This run uses the IHP SG13G2 PDK with a modified .lib file. The gates' delay, capacitance and power values were changed, so the results differ from those of the original IHP SG13G2. The other PDK files (.lef, .gds, wire RC) are unchanged.

$ cat src/rtl/midi_uart_rx_pkg.sv
// midi_pkg: shared types and constants for the MIDI IN receive path.
//   rx_state_t      - receiver FSM state encoding
//   MIDI_DATA_BITS  - data bits per MIDI frame (8N1)
//   MIDI_IDLE_LEVEL - line level of an idle MIDI current loop
package midi_pkg;

    typedef enum logic [2:0] {
        IDLE,
        START,
        DATA,
        STOP,
        WAIT_IDLE
    } rx_state_t;

    localparam int unsigned MIDI_DATA_BITS  = 8;
    localparam logic        MIDI_IDLE_LEVEL = 1'b1;

endpackage

$ cat src/rtl/midi_uart_rx_if.sv
// midi_uart_rx_if: byte handshake between the MIDI receiver and the
// downstream byte FIFO / router control.
//   data_o    - received byte (FIFO data_i)
//   wr        - one-cycle FIFO write strobe
//   full_n    - FIFO not-full; low blocks the write
//   clr_err   - one-cycle clear of the sticky overrun flag
//   frame_err - one-cycle pulse on a bad stop bit
//   overrun   - sticky: a good byte was dropped on a full FIFO
//   busy      - receiver is mid-frame
// master: the receiver.  slave: the FIFO / router side.
interface midi_uart_rx_if;
    import midi_pkg::*;

    logic [MIDI_DATA_BITS-1:0] data_o;
    logic                      wr;
    logic                      full_n;
    logic                      clr_err;
    logic                      frame_err;
    logic                      overrun;
    logic                      busy;

    modport master (
        output data_o, wr, frame_err, overrun, busy,
        input  full_n, clr_err
    );

    modport slave (
        input  data_o, wr, frame_err, overrun, busy,
        output full_n, clr_err
    );

endinterface

$ cat src/rtl/midi_uart_rx_sync_2ff.sv
// sync_2ff: single-bit two-flop synchroniser for asynchronous inputs.
//   clk   - destination clock
//   rst_n - asynchronous active-low reset; both flops load RST_VAL
//   d     - asynchronous input
//   q     - synchronised output (2 cycles of latency)
module sync_2ff #(
    parameter logic RST_VAL = 1'b1
) (
    input  logic clk,
    input  logic rst_n,
    input  logic d,
    output logic q
);

    logic meta;

    always_ff @(posedge clk or negedge rst_n) begin
        if (!rst_n) begin
            meta <= RST_VAL;
            q    <= RST_VAL;
        end else begin
            meta <= d;
            q    <= meta;
        end
    end

endmodule

$ cat src/rtl/midi_uart_rx.sv
// midi_uart_rx: oversampling 8N1 MIDI IN receiver feeding the byte FIFO.
//   clk    - system clock, rising edge
//   reset  - asynchronous active-low reset
//   rx_i   - raw MIDI IN line (idle high, asynchronous)
//   bus    - master side of midi_uart_rx_if: data_o/wr toward the FIFO,
//            full_n from it, frame_err/overrun/busy/clr_err with router control
// Each frame is sampled mid-bit: the start bit after CLKS_PER_BIT/2 cycles,
// then every CLKS_PER_BIT cycles for 8 data bits (LSB first) and the stop bit.
module midi_uart_rx
    import midi_pkg::*;
#(
    parameter int unsigned CLKS_PER_BIT = 16,
    parameter int unsigned CNT_W        = $clog2(CLKS_PER_BIT)
) (
    input  logic           clk,
    input  logic           reset,
    input  logic           rx_i,
    midi_uart_rx_if.master bus
);

    localparam int unsigned        IDX_W     = $clog2(MIDI_DATA_BITS);
    localparam logic [CNT_W-1:0]   BIT_LAST  = CNT_W'(CLKS_PER_BIT - 1);
    localparam logic [CNT_W-1:0]   HALF_LAST = CNT_W'(CLKS_PER_BIT / 2 - 1);
    localparam logic [IDX_W-1:0]   IDX_LAST  = IDX_W'(MIDI_DATA_BITS - 1);

    rx_state_t                 state;
    logic [CNT_W-1:0]          cnt;
    logic [IDX_W-1:0]          bit_idx;
    logic [MIDI_DATA_BITS-1:0] shift;
    logic                      rx_s;

    sync_2ff #(
        .RST_VAL (MIDI_IDLE_LEVEL)
    ) u_sync (
        .clk   (clk),
        .rst_n (reset),
        .d     (rx_i),
        .q     (rx_s)
    );

    always_ff @(posedge clk or negedge reset) begin
        if (!reset) begin
            state         <= IDLE;
            cnt           <= '0;
            bit_idx       <= '0;
            shift         <= '0;
            bus.data_o    <= '0;
            bus.wr        <= 1'b0;
            bus.frame_err <= 1'b0;
            bus.overrun   <= 1'b0;
            bus.busy      <= 1'b0;
        end else begin
            bus.wr        <= 1'b0;
            bus.frame_err <= 1'b0;

            // Clear first; a drop in the same cycle re-sets it below and wins.
            if (bus.clr_err) begin
                bus.overrun <= 1'b0;
            end

            case (state)
                IDLE: begin
                    if (rx_s != MIDI_IDLE_LEVEL) begin
                        state    <= START;
                        cnt      <= '0;
                        bus.busy <= 1'b1;
                    end
                end

                START: begin
                    if (cnt == HALF_LAST) begin
                        cnt <= '0;
                        if (rx_s != MIDI_IDLE_LEVEL) begin
                            state   <= DATA;
                            bit_idx <= '0;
                        end else begin
                            // Start bit did not survive to mid-bit: glitch.
                            state    <= IDLE;
                            bus.busy <= 1'b0;
                        end
                    end else begin
                        cnt <= cnt + 1'b1;
                    end
                end

                DATA: begin
                    if (cnt == BIT_LAST) begin
                        cnt     <= '0;
                        shift   <= {rx_s, shift[MIDI_DATA_BITS-1:1]};
                        bit_idx <= bit_idx + 1'b1;
                        if (bit_idx == IDX_LAST) begin
                            state <= STOP;
                        end
                    end else begin
                        cnt <= cnt + 1'b1;
                    end
                end

                STOP: begin
                    if (cnt == BIT_LAST) begin
                        cnt <= '0;
                        if (rx_s == MIDI_IDLE_LEVEL) begin
                            state    <= IDLE;
                            bus.busy <= 1'b0;
                            if (bus.full_n) begin
                                bus.data_o <= shift;
                                bus.wr     <= 1'b1;
                            end else begin
                                bus.overrun <= 1'b1;
                            end
                        end else begin
                            bus.frame_err <= 1'b1;
                            state         <= WAIT_IDLE;
                        end
                    end else begin
                        cnt <= cnt + 1'b1;
                    end
                end

                WAIT_IDLE: begin
                    // Hold off until the line returns idle so a break
                    // cannot be mistaken for a stream of start bits.
                    if (rx_s == MIDI_IDLE_LEVEL) begin
                        state    <= IDLE;
                        bus.busy <= 1'b0;
                    end
                end

                default: begin
                    state    <= IDLE;
                    cnt      <= '0;
                    bus.busy <= 1'b0;
                end
            endcase
        end
    end

endmodule

$ cat src/flat_wrapper.sv
// flat-port wrapper written by rule: the top's interface ports become plain ports
module midi_uart_rx_flat import midi_pkg::*;
#(
    parameter int unsigned CLKS_PER_BIT = 16,
    parameter int unsigned CNT_W        = $clog2(CLKS_PER_BIT)
)
  (clk, reset, rx_i, bus_data_o, bus_wr, bus_frame_err, bus_overrun, bus_busy, bus_full_n, bus_clr_err);
  midi_uart_rx_if bus_i ();
  input  logic clk;
  input  logic reset;
  input  logic rx_i;
  output wire logic [$bits(bus_i.data_o)-1:0] bus_data_o;
  output wire logic [$bits(bus_i.wr)-1:0] bus_wr;
  output wire logic [$bits(bus_i.frame_err)-1:0] bus_frame_err;
  output wire logic [$bits(bus_i.overrun)-1:0] bus_overrun;
  output wire logic [$bits(bus_i.busy)-1:0] bus_busy;
  input wire logic [$bits(bus_i.full_n)-1:0] bus_full_n;
  input wire logic [$bits(bus_i.clr_err)-1:0] bus_clr_err;
  assign bus_data_o = bus_i.data_o;
  assign bus_wr = bus_i.wr;
  assign bus_frame_err = bus_i.frame_err;
  assign bus_overrun = bus_i.overrun;
  assign bus_busy = bus_i.busy;
  assign bus_i.full_n = bus_full_n;
  assign bus_i.clr_err = bus_clr_err;
  midi_uart_rx #(.CLKS_PER_BIT(CLKS_PER_BIT), .CNT_W(CNT_W)) u_core (.clk(clk), .reset(reset), .rx_i(rx_i), .bus(bus_i));
endmodule
$ cat config.mk
export PLATFORM = ihp-sg13g2
export DESIGN_NAME = midi_uart_rx_flat
export DESIGN_NICKNAME = d
export VERILOG_FILES = /design/src/rtl/midi_uart_rx_pkg.sv /design/src/rtl/midi_uart_rx_if.sv /design/src/rtl/midi_uart_rx_sync_2ff.sv /design/src/rtl/midi_uart_rx.sv /design/src/flat_wrapper.sv
export SDC_FILE = /design/constraint.sdc
export NUM_CORES = 1
export LEC_CHECK = 0
export BUFFER_PORTS_ARGS = -buffer_cell sg13g2_buf_4
export CAP_MARGIN = 20
export CORE_ASPECT_RATIO = 1.4
export CORE_MARGIN = 17
export CORE_UTILIZATION = 30
export DETAILED_ROUTE_END_ITERATION = 16
export LIB_FILES = /design/modified/sg13g2_stdcell_typ_1p20V_25C.lib
export PLACE_DENSITY_LB_ADDON = 0.08
export RECOVER_POWER = 50
export SLEW_MARGIN = 10
export SYNTH_ARGS = -nofsm -noshare
export SYNTH_HDL_FRONTEND = slang
export SYNTH_SLANG_ARGS = --single-unit
$ cat constraint.sdc
create_clock -name clk -period 1 [get_ports clk]
set_clock_uncertainty 0.1 [all_clocks]
set_input_delay 0.2 -clock clk [delete_from_list [all_inputs] [get_ports clk]]
set_output_delay 0.2 -clock clk [all_outputs]
set_load 0.05 [all_outputs]
$ cat ihp-sg13g2_excerpts/config.mk
# Some lines of ihp-sg13g2/config.mk
# The design's config.mk overrides what is set with ?=.
export DONT_USE_CELLS += \
sg13g2_lgcp_1 \
sg13g2_sighold \
sg13g2_slgcp_1 \
sg13g2_dfrbp_2
export IO_PLACER_V ?= Metal2
export IO_PLACER_H ?= Metal3
export MIN_ROUTING_LAYER    ?= Metal2
export MAX_ROUTING_LAYER    ?= Metal5
$ cat ihp-sg13g2_excerpts/tech.lef
# Some lines of ihp-sg13g2/lef/sg13g2_tech.lef
LAYER Metal1
  TYPE ROUTING ;
  DIRECTION HORIZONTAL ;
  PITCH 0.42 ;
  WIDTH 0.16 ;
END Metal1
LAYER Metal2
  TYPE ROUTING ;
  DIRECTION VERTICAL ;
  PITCH 0.48 ;
  WIDTH 0.20 ;
END Metal2
LAYER Metal3
  TYPE ROUTING ;
  DIRECTION HORIZONTAL ;
  PITCH 0.42 ;
  WIDTH 0.20 ;
END Metal3
LAYER Metal4
  TYPE ROUTING ;
  DIRECTION VERTICAL ;
  PITCH 0.48 ;
  WIDTH 0.20 ;
END Metal4
LAYER Metal5
  TYPE ROUTING ;
  DIRECTION HORIZONTAL ;
  PITCH 0.42 ;
  WIDTH 0.20 ;
END Metal5
# Some lines of ihp-sg13g2/lef/sg13g2_stdcell.lef
SITE CoreSite
  CLASS CORE ;
  SIZE 0.48 BY 3.78 ;
END CoreSite
$ cat ihp-sg13g2_excerpts/setRC.tcl
# Some lines of ihp-sg13g2/setRC.tcl
# Resistance in kohm and capacitance in pF, per um of wire. Final timing uses extracted values instead.
set_layer_rc -layer Metal2 -resistance 2.53519E-03 -capacitance 1.69121E-04
set_layer_rc -layer Metal3 -resistance 1.54329E-03 -capacitance 1.82832E-04
set_layer_rc -layer Metal4 -resistance 6.31424E-04 -capacitance 1.66454E-04
set_layer_rc -layer Metal5 -resistance 6.84051E-04 -capacitance 8.57431E-05
set_wire_rc -signal -resistance 2.07259E-03 -capacitance 1.73072E-04
set_wire_rc -clock -resistance 2.48603E-03 -capacitance 1.44812E-04
$ cat ihp-sg13g2_excerpts/modified/cells.lib
/* modified .lib (not the original values) */
/* An excerpt, not the whole library; the values are the modified ones that the flow read. It holds,
   for a selection of cell families, the type with the most instances after synthesis (run 1). Some
   cells of the worst setup path after synthesis (run 1) are included. Delay tables are given for
   some arcs of that path, cut to the rows and columns near its slews and loads. Of an arc's
   conditions, only those that set its delay on the path are kept. Further tables are examples, with
   their first few index points only. Everything else is left out. */
/* /design/modified/sg13g2_stdcell_typ_1p20V_25C.lib (modified) */
library (sg13g2_stdcell_typ_1p20V_25C) {
  delay_model : table_lookup;
  capacitive_load_unit (1,pf);
  leakage_power_unit : "1pW";
  time_unit : "1ns";
  voltage_unit : "1V";
  nom_voltage : 1.2;
  power_lut_template (POWER_7x7ds1) {
    variable_1 : input_transition_time;
    variable_2 : total_output_net_capacitance;
  }
  lu_table_template (TIMING_DELAY_7x7ds1) {
    variable_1 : input_net_transition;
    variable_2 : total_output_net_capacitance;
  }
  power_lut_template (passive_POWER_7x1ds1) {
    variable_1 : input_transition_time;
  }
  cell (sg13g2_a22oi_1) {
    area : 10.8486;
    cell_leakage_power : 119.424;
    pin (Y) {
      direction : "output";
      function : "!((A1*A2)+(B1*B2))";
      timing () {
        related_pin : "A1";
        timing_sense : negative_unate;
        timing_type : combinational;
        cell_rise (TIMING_DELAY_7x7ds1) {
          index_1 ("0.0186, 0.0966");
          index_2 ("0.001, 0.0234");
          values ( \
            "0.048127, 0.165139", \
            "0.0730049, 0.194782" \
          );
        }
      }
      internal_power () {
        related_pin : "B2";
        rise_power (POWER_7x7ds1) {
          index_1 ("0.0186, 0.0966, 0.174");
          index_2 ("0.001, 0.0234, 0.039");
          values ( \
            "0.00338036, 0.00369956, 0.00368416", \
            "0.00303444, 0.00340418, 0.00348311", \
            "0.0031029, 0.00337883, 0.00336768" \
          );
        }
      }
    }
    pin (A1) {
      direction : "input";
      capacitance : 0.00400366;
      rise_capacitance : 0.00397394;
      fall_capacitance : 0.00403338;
    }
    pin (A2) {
      direction : "input";
      capacitance : 0.00399344;
      rise_capacitance : 0.00405971;
      fall_capacitance : 0.00392719;
    }
    pin (B1) {
      direction : "input";
      capacitance : 0.00391885;
      rise_capacitance : 0.00409581;
      fall_capacitance : 0.0037419;
    }
    pin (B2) {
      direction : "input";
      capacitance : 0.00388985;
      rise_capacitance : 0.00397164;
      fall_capacitance : 0.00380808;
    }
  }
  cell (sg13g2_and2_1) {
    area : 9.072;
    cell_leakage_power : 152.747;
    pin (X) {
      direction : "output";
      function : "(A*B)";
      timing () {
        related_pin : "A";
        timing_sense : positive_unate;
        timing_type : combinational;
        cell_rise (TIMING_DELAY_7x7ds1) {
          index_1 ("0.0186, 0.0966");
          index_2 ("0.001, 0.0234");
          values ( \
            "0.0689494, 0.140485", \
            "0.102427, 0.174975" \
          );
        }
      }
    }
    pin (A) {
      direction : "input";
      capacitance : 0.00249171;
      rise_capacitance : 0.00249348;
      fall_capacitance : 0.00248993;
    }
    pin (B) {
      direction : "input";
      capacitance : 0.0024854;
      rise_capacitance : 0.00253771;
      fall_capacitance : 0.00243309;
    }
  }
  cell (sg13g2_buf_4) {
    area : 14.5152;
    cell_leakage_power : 418.319;
    pin (X) {
      direction : "output";
      function : "A";
      timing () {
        related_pin : "A";
        timing_sense : positive_unate;
        timing_type : combinational;
        cell_rise (TIMING_DELAY_7x7ds1) {
          index_1 ("0.0186, 0.0966");
          index_2 ("0.001, 0.0936");
          values ( \
            "0.0496039, 0.10253", \
            "0.0787934, 0.132548" \
          );
        }
      }
    }
    pin (A) {
      direction : "input";
      capacitance : 0.00462769;
      rise_capacitance : 0.004824;
      fall_capacitance : 0.00443139;
    }
  }
  cell (sg13g2_dfrbpq_1) {
    area : 48.9888;
    cell_leakage_power : 653.46;
    pin (Q) {
      direction : "output";
      function : "IQ";
      timing () {
        related_pin : "CLK";
        timing_sense : non_unate;
        timing_type : rising_edge;
        cell_rise (TIMING_DELAY_7x7ds1) {
          index_1 ("0.0186, 0.0966");
          index_2 ("0.0234, 0.039");
          values ( \
            "0.172814, 0.2066", \
            "0.202568, 0.236445" \
          );
        }
      }
    }
    pin (CLK) {
      direction : "input";
      capacitance : 0.00407143;
      rise_capacitance : 0.00436494;
      fall_capacitance : 0.00372899;
      internal_power () {
        rise_power (passive_POWER_7x1ds1) {
          index_1 ("0.0186, 0.0966");
          values ( \
            "0.0100526, 0.00970106" \
          );
        }
      }
    }
    pin (D) {
      direction : "input";
      capacitance : 0.00208684;
      rise_capacitance : 0.00207201;
      fall_capacitance : 0.00210169;
    }
    pin (RESET_B) {
      direction : "input";
      capacitance : 0.00747739;
      rise_capacitance : 0.00749199;
      fall_capacitance : 0.00746522;
    }
    ff (IQ,IQN) {
      clear : "RESET_B'";
      clocked_on : "CLK";
      next_state : "D";
    }
  }
  cell (sg13g2_inv_1) {
    area : 5.4432;
    cell_leakage_power : 68.6735;
    pin (Y) {
      direction : "output";
      function : "!(A)";
      timing () {
        related_pin : "A";
        timing_sense : negative_unate;
        timing_type : combinational;
        cell_rise (TIMING_DELAY_7x7ds1) {
          index_1 ("0.0186, 0.0966");
          index_2 ("0.001, 0.0234");
          values ( \
            "0.0162461, 0.0670686", \
            "0.0314684, 0.100629" \
          );
        }
      }
    }
    pin (A) {
      direction : "input";
      capacitance : 0.00312552;
      rise_capacitance : 0.00318193;
      fall_capacitance : 0.00306912;
    }
  }
  cell (sg13g2_mux2_1) {
    area : 18.144;
    cell_leakage_power : 283.29;
    pin (X) {
      direction : "output";
      function : "(!S*A0)+(S*A1)";
      timing () {
        related_pin : "S";
        timing_sense : negative_unate;
        timing_type : combinational;
        when : "(A0 * !A1)";
        cell_fall (TIMING_DELAY_7x7ds1) {
          index_1 ("0.0186, 0.0966, 0.174");
          index_2 ("0.001, 0.0234");
          values ( \
            "0.121974, 0.180122", \
            "0.151353, 0.209437", \
            "0.170074, 0.228055" \
          );
        }
      }
      internal_power () {
        related_pin : "S";
        rise_power (POWER_7x7ds1) {
          index_1 ("0.0186, 0.0966");
          index_2 ("0.001, 0.0234, 0.039");
          values ( \
            "0.0125259, 0.0130512, 0.0130891", \
            "0.0123999, 0.0128985, 0.0129791" \
          );
        }
      }
    }
    pin (A0) {
      direction : "input";
      capacitance : 0.00400399;
      rise_capacitance : 0.00406513;
      fall_capacitance : 0.00394284;
    }
    pin (A1) {
      direction : "input";
      capacitance : 0.00415384;
      rise_capacitance : 0.00421474;
      fall_capacitance : 0.00409294;
    }
    pin (S) {
      direction : "input";
      capacitance : 0.00727245;
      rise_capacitance : 0.00733909;
      fall_capacitance : 0.0072058;
    }
  }
  cell (sg13g2_nand3_1) {
    area : 9.072;
    cell_leakage_power : 67.1323;
    pin (Y) {
      direction : "output";
      function : "!(A*B*C)";
    }
    pin (A) {
      direction : "input";
      capacitance : 0.00365731;
      rise_capacitance : 0.00370299;
      fall_capacitance : 0.00361163;
    }
    pin (B) {
      direction : "input";
      capacitance : 0.00382205;
      rise_capacitance : 0.00395594;
      fall_capacitance : 0.00368817;
    }
    pin (C) {
      direction : "input";
      capacitance : 0.00378355;
      rise_capacitance : 0.00393732;
      fall_capacitance : 0.00362977;
    }
  }
  cell (sg13g2_nand4_1) {
    area : 10.8864;
    pin (Y) {
      direction : "output";
      function : "!(A*B*C*D)";
      timing () {
        related_pin : "D";
        timing_sense : negative_unate;
        timing_type : combinational;
        cell_fall (TIMING_DELAY_7x7ds1) {
          index_1 ("0.0186, 0.0966");
          index_2 ("0.001, 0.0234");
          values ( \
            "0.0671946, 0.211321", \
            "0.0881231, 0.234888" \
          );
        }
      }
    }
    pin (A) {
      direction : "input";
      capacitance : 0.00364621;
      rise_capacitance : 0.00368614;
      fall_capacitance : 0.00360627;
    }
    pin (B) {
      direction : "input";
      capacitance : 0.00382313;
      rise_capacitance : 0.00394586;
      fall_capacitance : 0.00370039;
    }
    pin (C) {
      direction : "input";
      capacitance : 0.00384692;
      rise_capacitance : 0.00398579;
      fall_capacitance : 0.00370804;
    }
    pin (D) {
      direction : "input";
      capacitance : 0.00380916;
      rise_capacitance : 0.00396401;
      fall_capacitance : 0.00365432;
    }
  }
  cell (sg13g2_nor2_1) {
    area : 7.2576;
    cell_leakage_power : 101.167;
    pin (Y) {
      direction : "output";
      function : "!(A+B)";
    }
    pin (A) {
      direction : "input";
      capacitance : 0.00316231;
      rise_capacitance : 0.00313267;
      fall_capacitance : 0.00319195;
    }
    pin (B) {
      direction : "input";
      capacitance : 0.00303582;
      rise_capacitance : 0.00311248;
      fall_capacitance : 0.00295915;
    }
  }
  cell (sg13g2_nor3_2) {
    area : 16.3296;
    pin (Y) {
      direction : "output";
      function : "!(A+B+C)";
      timing () {
        related_pin : "B";
        timing_sense : negative_unate;
        timing_type : combinational;
        cell_rise (TIMING_DELAY_7x7ds1) {
          index_1 ("0.0186, 0.0966, 0.174, 0.3294");
          index_2 ("0.001, 0.0468");
          values ( \
            "0.0459352, 0.19127", \
            "0.063363, 0.211926", \
            "0.0737015, 0.230519", \
            "0.0864901, 0.26602" \
          );
        }
      }
    }
    pin (A) {
      direction : "input";
      capacitance : 0.00599008;
      rise_capacitance : 0.00592167;
      fall_capacitance : 0.00605849;
    }
    pin (B) {
      direction : "input";
      capacitance : 0.00598187;
      rise_capacitance : 0.00598016;
      fall_capacitance : 0.00598358;
    }
    pin (C) {
      direction : "input";
      capacitance : 0.00579472;
      rise_capacitance : 0.00597288;
      fall_capacitance : 0.00561656;
    }
  }
  cell (sg13g2_o21ai_1) {
    area : 9.072;
    cell_leakage_power : 145.636;
    pin (Y) {
      direction : "output";
      function : "!((A1+A2)*B1)";
      timing () {
        related_pin : "A1";
        timing_sense : negative_unate;
        timing_type : combinational;
        cell_rise (TIMING_DELAY_7x7ds1) {
          index_1 ("0.0186, 0.0966, 0.174");
          index_2 ("0.001, 0.0234");
          values ( \
            "0.0741941, 0.248226", \
            "0.105837, 0.284196", \
            "0.126411, 0.314979" \
          );
        }
      }
    }
    pin (A1) {
      direction : "input";
      capacitance : 0.0043493;
      rise_capacitance : 0.00446879;
      fall_capacitance : 0.00422981;
    }
    pin (A2) {
      direction : "input";
      capacitance : 0.00430937;
      rise_capacitance : 0.00455053;
      fall_capacitance : 0.00406822;
    }
    pin (B1) {
      direction : "input";
      capacitance : 0.00414042;
      rise_capacitance : 0.00425651;
      fall_capacitance : 0.00402434;
    }
  }
  cell (sg13g2_or4_2) {
    area : 16.3296;
    cell_leakage_power : 200.7;
    pin (X) {
      direction : "output";
      function : "(A+B+C+D)";
      timing () {
        related_pin : "A";
        timing_sense : positive_unate;
        timing_type : combinational;
        cell_rise (TIMING_DELAY_7x7ds1) {
          index_1 ("0.0186, 0.0966, 0.174");
          index_2 ("0.001, 0.0468, 0.078");
          values ( \
            "0.0567319, 0.111936, 0.144316", \
            "0.0898623, 0.145249, 0.177602", \
            "0.11398, 0.170681, 0.202825" \
          );
        }
      }
    }
    pin (A) {
      direction : "input";
      capacitance : 0.00249088;
      rise_capacitance : 0.00250124;
      fall_capacitance : 0.00248051;
    }
    pin (B) {
      direction : "input";
      capacitance : 0.00242028;
      rise_capacitance : 0.00245142;
      fall_capacitance : 0.00238913;
    }
    pin (C) {
      direction : "input";
      capacitance : 0.0023896;
      rise_capacitance : 0.00243685;
      fall_capacitance : 0.00234234;
    }
    pin (D) {
      direction : "input";
      capacitance : 0.00230672;
      rise_capacitance : 0.00240869;
      fall_capacitance : 0.00220475;
    }
  }
  cell (sg13g2_xor2_1) {
    area : 14.5152;
    cell_leakage_power : 221.78;
    pin (X) {
      direction : "output";
      function : "(A^B)";
      timing () {
        related_pin : "A";
        timing_sense : non_unate;
        timing_type : combinational;
        cell_rise (TIMING_DELAY_7x7ds1) {
          index_1 ("0.0186, 0.0966, 0.174");
          index_2 ("0.001, 0.0234");
          values ( \
            "0.0452192, 0.146814", \
            "0.0672515, 0.172301", \
            "0.0807345, 0.193755" \
          );
        }
      }
    }
    pin (A) {
      direction : "input";
      capacitance : 0.00626234;
      rise_capacitance : 0.00633688;
      fall_capacitance : 0.0061878;
    }
    pin (B) {
      direction : "input";
      capacitance : 0.00559781;
      rise_capacitance : 0.00568628;
      fall_capacitance : 0.00550935;
    }
  }
}
The following results are with the modified .lib, not the original.
# The excerpt's cells in the synthesized netlist (run 1)
[synth_cells_by_type]
columns = ["cell", "count", "total_area_um2"]
rows = [
  ["dfrbpq_1", 32, 1567.6],
  ["mux2_1", 18, 326.6],
  ["inv_1", 9, 49.0],
  ["and2_1", 7, 63.5],
  ["nor2_1", 7, 50.8],
  ["a22oi_1", 6, 65.1],
  ["nand3_1", 6, 54.4],
  ["o21ai_1", 6, 54.4],
  ["buf_4", 2, 29.0],
  ["xor2_1", 2, 29.0],
  ["nand4_1", 2, 21.8],
  ["nor3_2", 1, 16.3],
  ["or4_2", 1, 16.3],
  ["other types (13)", 28, 264.9],
  ["total", 127, 2608.9],
]

# Slew, load and delay along the worst setup path after synthesis (run 1)
# OpenSTA, ideal clock, no wires.
[synth_path_start]
path_kind = "reg-to-reg"
launch_clk_at_ns = 0.0000
[synth_arcs]
columns = ["cell", "pins", "edges", "input_slew_ns", "load_cap_pF", "cell_delay_ns", "t_out_ns"]
rows = [
  ["dfrbpq_1", "CLK -> Q", "rise -> rise", 0.0000, 0.0284, 0.1766, 0.1766],
  ["nand4_1", "D -> Y", "rise -> fall", 0.0961, 0.0157, 0.1842, 0.3608],
  ["nor3_2", "B -> Y", "fall -> rise", 0.1677, 0.0113, 0.1080, 0.4688],
  ["buf_4", "A -> X", "rise -> rise", 0.0856, 0.0616, 0.1098, 0.5786],
  ["mux2_1", "S -> X", "rise -> fall", 0.0546, 0.0021, 0.1384, 0.7170],
]
[synth_capture]
arrival_time_ns = 0.7170
t_required_ns = 0.8056
path_slack_ns = 0.0887

The following results are with the modified .lib, not the original.
==> results.yml, run 1 <==
worst_setup_path:
  ff2ff_setup_slack_ps: 90
  cp_top_family: "simple AND/OR/NAND/NOR gates"
  cp_num_buf_inv: 2
  critical_path_class: "reg2reg"
  setup.worst_path.end_class: "flip-flop"
  crit_required_ps: 970
  cpPeakStageDelay_ps: 160
  arrival_ps: 880
  crit_chain: "nand4_1 > buf_1 > nor3_2 > buf_2 > and2_1 > mux2_1"
  crit_path_top_delay_cell: "dfrbpq_1"
  start_kind: "flip-flop"
  cp_max_fo: 7
logic_synthesis:
  synth_comb_area_leader: "simple AND/OR/NAND/NOR gates"
  yosysSeqAreaShare: 0.6009
  synth_xor_area_frac: 0.01669
  syn_inst: 127
  ys_warn_count: 1
  synth.avg_cell_area_sq_um: 20.54
  synth.most_common_cell: "dfrbpq_1"
  ys_ff_latch: 32
  synth.area.top_cells: "dfrbpq_1 60%, mux2_1 13%, a22oi_1 2.5%"
  yosysTopAreaCell: "dfrbpq_1"
  synth_common_cells: "32 x dfrbpq_1, 18 x mux2_1, 9 x inv_1"
  synthMuxAreaShare: 0.1252
  synth_compound_area_frac: 0.06320
  synth_cell_types: 26
  syn_nets: 132
  synthSimpleGateAreaFrac: 0.1544
  netlist_area_sq_um: 2609
  synth_flop_cell: "dfrbpq_1"
  netlist.area_leader.share: 0.6009
final_layout:
  seq_area_sq_um: 1568
  nFillCells: 541
  multiInputGateArea_sq_um: 938.0
  syn_to_final_growth_pct: 17.25
  final_nets: 176
  diodes: 0
  finalInstanceArea_sq_um: 3059
  layout-drive-gt1-share: 0.1538
  fin_util: 0.3694
timing:
  finalSetupViolations: 0
  worst_slew_pin_slew_ps: 214.2
  slew_viol_final: 0
  final.min_clock_period_ps: 914.6
  tns_ps: 0
  fmax_mhz: 1093
  fanout_violations: 0
  slew_headroom: 0.9146
  finalCritPeriodShare: 0.9146
  rsz0062_at_grt: "no"
  timing.final.ws_setup_ps: 85.36
  finalHoldViolCount: 0
flow_run:
  drv_cap: 0
drt:
  wl_um: 4139
  dr.pass1.iters: 4
  dr_total_vias: 1007
  drtIter0Drc: 59
  drcViolationCount: 0
  ant_nets: 0
  vias_per_cell: 5.959
  avgRoutedWirePerCell_um: 24.49
global_route:
  grt-ovfl-total: 0
  grt_max_degree: 9
  grt_pass1_vias: 1054
  grt_pass1_wl_um: 6537
  antenna_found_initial: 0
  grt_use_total: 0.03871
place:
  place_congestion: 0.4521
  portBuffers: 16
  post_dp_cell_area_sq_um: 2952
  dp_hpwl_um: 3164
  place_ws_ps: 87.20
die:
  fp.dieW_um: 112.8
  io_pins: 17
  core-area_sq_um: 8281
  nWellTaps: 0
  chipHeight_um: 144.3
  rows: 28
  start_util: 0.3151
  die_area_sq_um: 16280
cts:
  clk_pin_slew_ps: 30
  h-tree-depth: 3
  cts_root_buf: "buf_4"
  postCtsSetupBuffers: 0
  cts_tree: "done"
  ctsHoldBuffers: 0
  cts_buffers: 9
  clk_path_buf_depth: 2
  cts_resized: 0
  clock-sinks: 32
  clock_latency_ps: 160
power_and_ir_drop:
  peakVddDrop_uv: 9613
  powerDensity_nw_per_um2: 1032
  power.leakage_uw: 0.2679
outcome:
  run_status: "finished clean"
hold_path:
  min_path_type: "reg2reg"
==> through the flow <==
| step | cells | total power [uW] | hold slack [ps] |
|---|---|---|---|
| final | 169 | 3157 | 52.08 |
| after global routing | 169 | 3306 | 55.09 |
| after CTS | 169 | 3184 | 21.45 |
| after detailed placement | 160 | 2311 | 46.67 |
| after global placement | 160 | 2307 | 45.53 |
| after floorplan | 127 | 2154 | 43.99 |
==> metal layers <==
metal | wire, um | GRT usage
Metal5 | 0 | 0
Metal4 | 42 | 0
Metal3 | 1737 | 0.05732
Metal2 | 2359 | 0.1017
==> layout make-up <==
class / count / share of cell area
Clock buffer: 9 / 0.04270
Inverter: 9 / 0.01601
Multi-Input combinational cell: 81 / 0.3066
Sequential cell: 32 / 0.5125
Timing Repair Buffer: 38 / 0.1222
==> power breakdown <==
| part | total, uW | switching [uW] | internal [uW] |
|---|---|---|---|
| logic | 553 | 286 | 267 |
| registers | 1740 | 49.2 | 1690 |
| clock network | 861 | 364 | 497 |
| total | 3160 | 699 | 2460 |
==> flip-flops by register name, summed over array words and instances, names as in the netlist <==
name,count
u_core.u_sync.q,1
u_core.u_sync.meta,1
u_core.bus.busy,1
u_core.bus.overrun,1
u_core.shift,8
u_core.state,3
u_core.bus.data_o,8
u_core.bus.wr,1
u_core.bus.frame_err,1
u_core.bit_idx,3
u_core.cnt,4
==> layout by cell type, fill, tap and decap left out <==
| master | netlist | routed |
|---|---|---|
| a22oi_1 | 6 | 6 |
| a21oi_1 | 5 | 5 |
| nand2_1 | 4 | 4 |
| nor4_1 | 1 | 1 |
| nor3_1 | 3 | 3 |
| dlygate4sd2_1 | 0 | 1 |
| mux2_1 | 18 | 18 |
| o21ai_1 | 6 | 6 |
| inv_1 | 9 | 9 |
| and4_1 | 1 | 1 |
| buf_1 | 1 | 23 |
| nor2_1 | 7 | 7 |
| and2_1 | 7 | 7 |
| nor3_2 | 1 | 1 |
| or2_1 | 1 | 1 |
| buf_4 | 2 | 21 |
| nand3_1 | 6 | 6 |
| buf_2 | 2 | 2 |
| xor2_1 | 2 | 2 |
| dfrbpq_1 | 32 | 32 |
| nor2b_1 | 3 | 3 |
| xnor2_1 | 1 | 1 |
| or4_2 | 1 | 1 |
| nand2b_1 | 4 | 4 |
| or4_1 | 1 | 1 |
| nand4_1 | 2 | 2 |
| nor2_2 | 1 | 1 |
==> path summary, 6_finish.rpt <==
path | endpoint | startpoint | depth (start not counted)
worst min-delay path | u_core.u_sync.q | u_core.u_sync.meta | 0
max in group asynchronous | u_core.shift[7] | reset | 2
worst max register to register | u_core.bit_idx[1] | u_core.cnt[2] | 6
worst max-delay path | u_core.bit_idx[1] | u_core.cnt[2] | 6
worst min register to register | u_core.u_sync.q | u_core.u_sync.meta | 0
min in group asynchronous | u_core.bit_idx[1] | reset | 1
==> cells by family (layout without fill, tap and decap cells) <==
group           count (synthesis)  after routing
flops                          32             32
mux                            18             18
buf+inv                        14             56
compound gates                 17             17
simple gates                   43             43
xor+xnor                        3              3
Power figures use the tool's default switching activity.
==> run 2, diff against run 1 <==
Settings changed: CTS_BUF_LIST from default to sg13g2_buf_16.
The following results are with the modified .lib, not the original.
==> results.yml, run 2 (synthesized netlist as in run 1, its figures left out) <==
final_layout:
  reg_top3: "u_core.bus.data_o x8, u_core.shift x8, u_core.cnt x4"
  syn_to_final_growth_pct: 27.68
  nFillCells: 522
  seq_area_sq_um: 1568
  final_common_cell: "dfrbpq_1"
  layout-drive-gt1-share: 0.1538
  diodes: 0
  multiInputGateArea_sq_um: 938.0
  layout_common_cells: "32 x dfrbpq_1, 23 x buf_1, 18 x mux2_1"
  final_nets: 176
power_and_ir_drop:
  internal_power_uw: 3929
  powerDensity_nw_per_um2: 1447
  clock_power_share: 0.523
  p_comb_frac: 0.115
  pwr-share-seq: 0.363
  peakVddDrop_uv: 8221
  p_sw_uw: 889.9
  power.leakage_uw: 0.2662
  p_sw_frac: 0.1847
drt:
  metal2_length_um: 2407
  drtIter0Drc: 72
  wl_um: 4127
  ant_nets: 0
  wl_metal3_um: 1698
  avgRoutedWirePerCell_um: 24.42
  drcViolationCount: 0
  wl_metal4_um: 21
  dr.pass1.iters: 4
  vias_per_cell: 5.817
  dr_total_vias: 983
global_route:
  metal4_usage: 0
  antenna_found_initial: 0
  grt-ovfl-total: 0
  gr-usage-metal3: 0.05687
  grt_pass1_wl_um: 6609
  grt_max_degree: 9
  grt-busiest-layer: "Metal2"
  gr-usage-metal2: 0.1029
  grt_use_total: 0.03884
  grt_pass1_vias: 1062
die:
  io_pins: 17
  rows: 28
  die_area_sq_um: 16280
  chipHeight_um: 144.3
  nWellTaps: 0
  start_util: 0.3151
  fp.dieW_um: 112.8
  core-area_sq_um: 8281
hold_path:
  min_from: "u_core.u_sync.meta"
  min_path_type: "reg2reg"
worst_setup_path:
  cp_max_fo: 7
  start_kind: "flip-flop"
  setup.worst_path.end_class: "flip-flop"
  ff2ff_setup_slack_ps: 80
  r2r_start: "u_core.cnt[2]"
  critical_path_class: "reg2reg"
  arrival_ps: 840
  crit_path_start: "u_core.cnt[2]"
  crit_required_ps: 920
outcome:
  run_status: "finished clean"
timing:
  slew_viol_final: 0
  worst_slew_pin_slew_ps: 211.9
  finalHoldViolCount: 0
  timing.final.ws_setup_ps: 83.81
  finalCritPeriodShare: 0.9162
  finalSetupViolations: 0
  fanout_violations: 0
  rsz0062_at_grt: "no"
  final.min_clock_period_ps: 916.2
  tns_ps: 0
  fmax_mhz: 1091
  slew_headroom: 0.9155
place:
  place_congestion: 0.4521
  dp_hpwl_um: 3164
  place_ws_ps: 87.20
  portBuffers: 16
cts:
  cts_tree: "done"
  clk_pin_slew_ps: 20
  clock_latency_ps: 110
  clk_path_buf_depth: 2
  postCtsSetupBuffers: 0
  h-tree-depth: 3
  cts_buffers: 9
  cts_root_buf: "buf_16"
  clock-sinks: 32
flow_run:
  drv_cap: 0
[run 2: cell types whose count changed in the layout (fill, tap and decap cells not counted)]
cell    change
buf_2       +1
buf_16      +9
buf_4      -10
[run 2: routing by layer]
layer	share of wire	vias to the layer above
Metal4	0.0051	0
Metal1	-	555
Metal5	0	-
Metal2	0.58	426
Metal3	0.41	2
[run 2: layout make-up]
class | instances | share of cell area
clock buffers | 9 | 0.1225
repair buffers | 38 | 0.1106
flip-flops and latches | 32 | 0.4706
inverters | 9 | 0.01471
multi-input cells | 81 | 0.2816
[run 2: timing repair]
item                                    in CTS  in global routing
resized for setup                            0                  0
hold buffers                                 0                  0
endpoints found under the setup margin       0                  1
[run 2: worst paths after layout]
path                                        endpoint  depth (start not counted)
worst max-delay path            u_core.bus.data_o[4]                          6
worst min-delay path                 u_core.u_sync.q                          0
worst max register to register  u_core.bus.data_o[4]                          6
worst min register to register       u_core.u_sync.q                          0
max in group asynchronous            u_core.shift[7]                          2
min in group asynchronous          u_core.bit_idx[2]                          1
[run 2: metrics by stage]
stage | util | cell area (sq um) | power, uW | std cells | hold slack, ps
final | 0.4023 | 3331 | 4819 | 169 | 49.36
after global routing | 0.4023 | 3331 | 4977 | 169 | 51.75
after CTS | 0.4058 | 3360 | 4849 | 169 | 50.06
after detailed placement | 0.3565 | 2952 | 2311 | 160 | 46.67
after global placement | 0.3565 | 2952 | 2307 | 160 | 45.53
after floorplan | - | 2609 | 2154 | 127 | 43.99
[run 2: power by group through the flow]
stage | Sequential [uW] | Clock (uW) | Combinational, uW
floorplan | 1770 | 0 | 384
global route | 1760 | 2610 | 607
finish | 1750 | 2520 | 552
detailed placement | 1760 | 0 | 555
CTS | 1750 | 2540 | 557
global placement | 1750 | 0 | 554
[run 2: worst max-delay path: stages, from the launching register on]
cell	delay, ps
dfrbpq_1	160
nand4_1	90
buf_1	80
nor2_2	60
nand3_1	100
buf_2	110
mux2_1	120
==> run 3, diff against run 2 <==
Settings changed: MAX_ROUTING_LAYER from default to Metal4.
The following results are with the modified .lib, not the original.
==> results.yml, run 3 (synthesized netlist as in run 1, its figures left out) <==
outcome:
  run_status: "finished clean"
drt:
  dr.pass1.iters: 4
  vias_per_cell: 5.799
  avgRoutedWirePerCell_um: 24.38
  drcViolationCount: 0
  ant_nets: 0
  drtIter0Drc: 81
  dr_total_vias: 980
  wl_um: 4120
cts:
  clk_pin_slew_ps: 20
  h-tree-depth: 3
  cts_resized: 0
  cts_buffers: 9
  clk_path_buf_depth: 2
  clock-sinks: 32
  cts_tree: "done"
  postCtsSetupBuffers: 0
  clock_latency_ps: 110
  cts_root_buf: "buf_16"
  ctsHoldBuffers: 0
power_and_ir_drop:
  p_sw_frac: 0.1849
  power.leakage_uw: 0.2662
  p_comb_frac: 0.114
  peakVddDrop_uv: 8233
  pwr-share-seq: 0.363
  clock_power_share: 0.523
  p_sw_uw: 891.1
  internal_power_uw: 3929
  powerDensity_nw_per_um2: 1447
timing:
  final.min_clock_period_ps: 916.6
  slew_viol_final: 0
  fanout_violations: 0
  worst_slew_pin_slew_ps: 211.9
  slew_headroom: 0.9155
  timing.final.ws_setup_ps: 83.37
  finalHoldViolCount: 0
  finalCritPeriodShare: 0.9166
  fmax_mhz: 1091
  finalSetupViolations: 0
  rsz0062_at_grt: "no"
  hold_ws_ps: 49.09
  tns_ps: 0
global_route:
  grt_pass1_wl_um: 6624
  antenna_found_initial: 0
  grt_max_degree: 9
  grt-ovfl-total: 0
  grt_pass1_vias: 1064
  grt_use_total: 0.05361
final_layout:
  final_common_cell: "dfrbpq_1"
  diodes: 0
  layout-drive-gt1-share: 0.1538
  seq_area_sq_um: 1568
  reg_top3: "u_core.bus.data_o x8, u_core.shift x8, u_core.cnt x4"
  syn_to_final_growth_pct: 27.68
  final_nets: 176
  layout_common_cells: "32 x dfrbpq_1, 23 x buf_1, 18 x mux2_1"
  fin_cells: 169
  fin_util: 0.4023
  nFillCells: 522
  multiInputGateArea_sq_um: 938.0
place:
  place_ws_ps: 87.20
  dp.cells: 160
  dp_hpwl_um: 3164
  place_congestion: 0.5552
  portBuffers: 16
worst_setup_path:
  crit_required_ps: 920
  r2r_start: "u_core.cnt[2]"
  crit_path_start: "u_core.cnt[2]"
  ff2ff_setup_slack_ps: 80
  start_kind: "flip-flop"
  critical_path_class: "reg2reg"
  r2r_end: "u_core.bus.data_o[4]"
  cp_max_fo: 7
  setup.worst_path.end_class: "flip-flop"
  rr_worst_depth: 6
  arrival_ps: 840
hold_path:
  holdPathEnd: "u_core.u_sync.q"
  min_from: "u_core.u_sync.meta"
  min_path_type: "reg2reg"
  hold_depth: 0
die:
  rows: 28
  core-area_sq_um: 8281
  fp.dieW_um: 112.8
  io_pins: 17
  chipHeight_um: 144.3
  nWellTaps: 0
  die_area_sq_um: 16280
  start_util: 0.3151
flow_run:
  drv_cap: 0
## run 3: cell counts in the layout (fill, tap and decap cells not counted)
No cell type changed its count.
## run 3: worst max path at each step
stage | end | slack (ps) | depth (start not counted)
4_1_cts | u_core.bus.data_o[4] | 80 | 6
3_3_place_gp | u_core.bit_idx[1] | 90 | 6
2_1_floorplan | u_core.shift[0] | 90 | 4
6_report | u_core.bus.data_o[4] | 80 | 6
3_5_place_dp | u_core.bus.data_o[0] | 90 | 6
5_1_grt | u_core.bus.busy | 3 | 4
## run 3: routing by layer
layer | wire (um) | GRT usage
Metal3 | 1681 | 0.05687
Metal2 | 2417 | 0.1031
Metal4 | 21 | 0
Metal5 | 0 | -
## run 3: worst max-delay path, cell delays in order, from the launching register on
cell      delay (ps)
dfrbpq_1         160
nand4_1           90
buf_1             80
nor2_2            60
nand3_1          100
buf_2            110
mux2_1           120
## run 3: cell type report
class,instances,area share
clock buffers,9,0.1225
multi-input cells,81,0.2816
flip-flops and latches,32,0.4706
repair buffers,38,0.1106
inverters,9,0.01471
## run 3: metrics by stage
stage               total power [uW]  cell area, sq um
CTS                             4849              3360
detailed placement              2311              2952
global placement                2307              2952
floorplan                       2154              2609
global route                    4979              3331
finish                          4820              3331
## run 3: power by group through the flow
stage / logic (uW) / registers (uW) / clock network (uW)
2_1_floorplan: 384 / 1770 / 0
3_3_place_gp: 554 / 1750 / 0
3_5_place_dp: 555 / 1760 / 0
4_1_cts: 557 / 1750 / 2540
5_1_grt: 607 / 1760 / 2610
6_report: 551 / 1750 / 2520
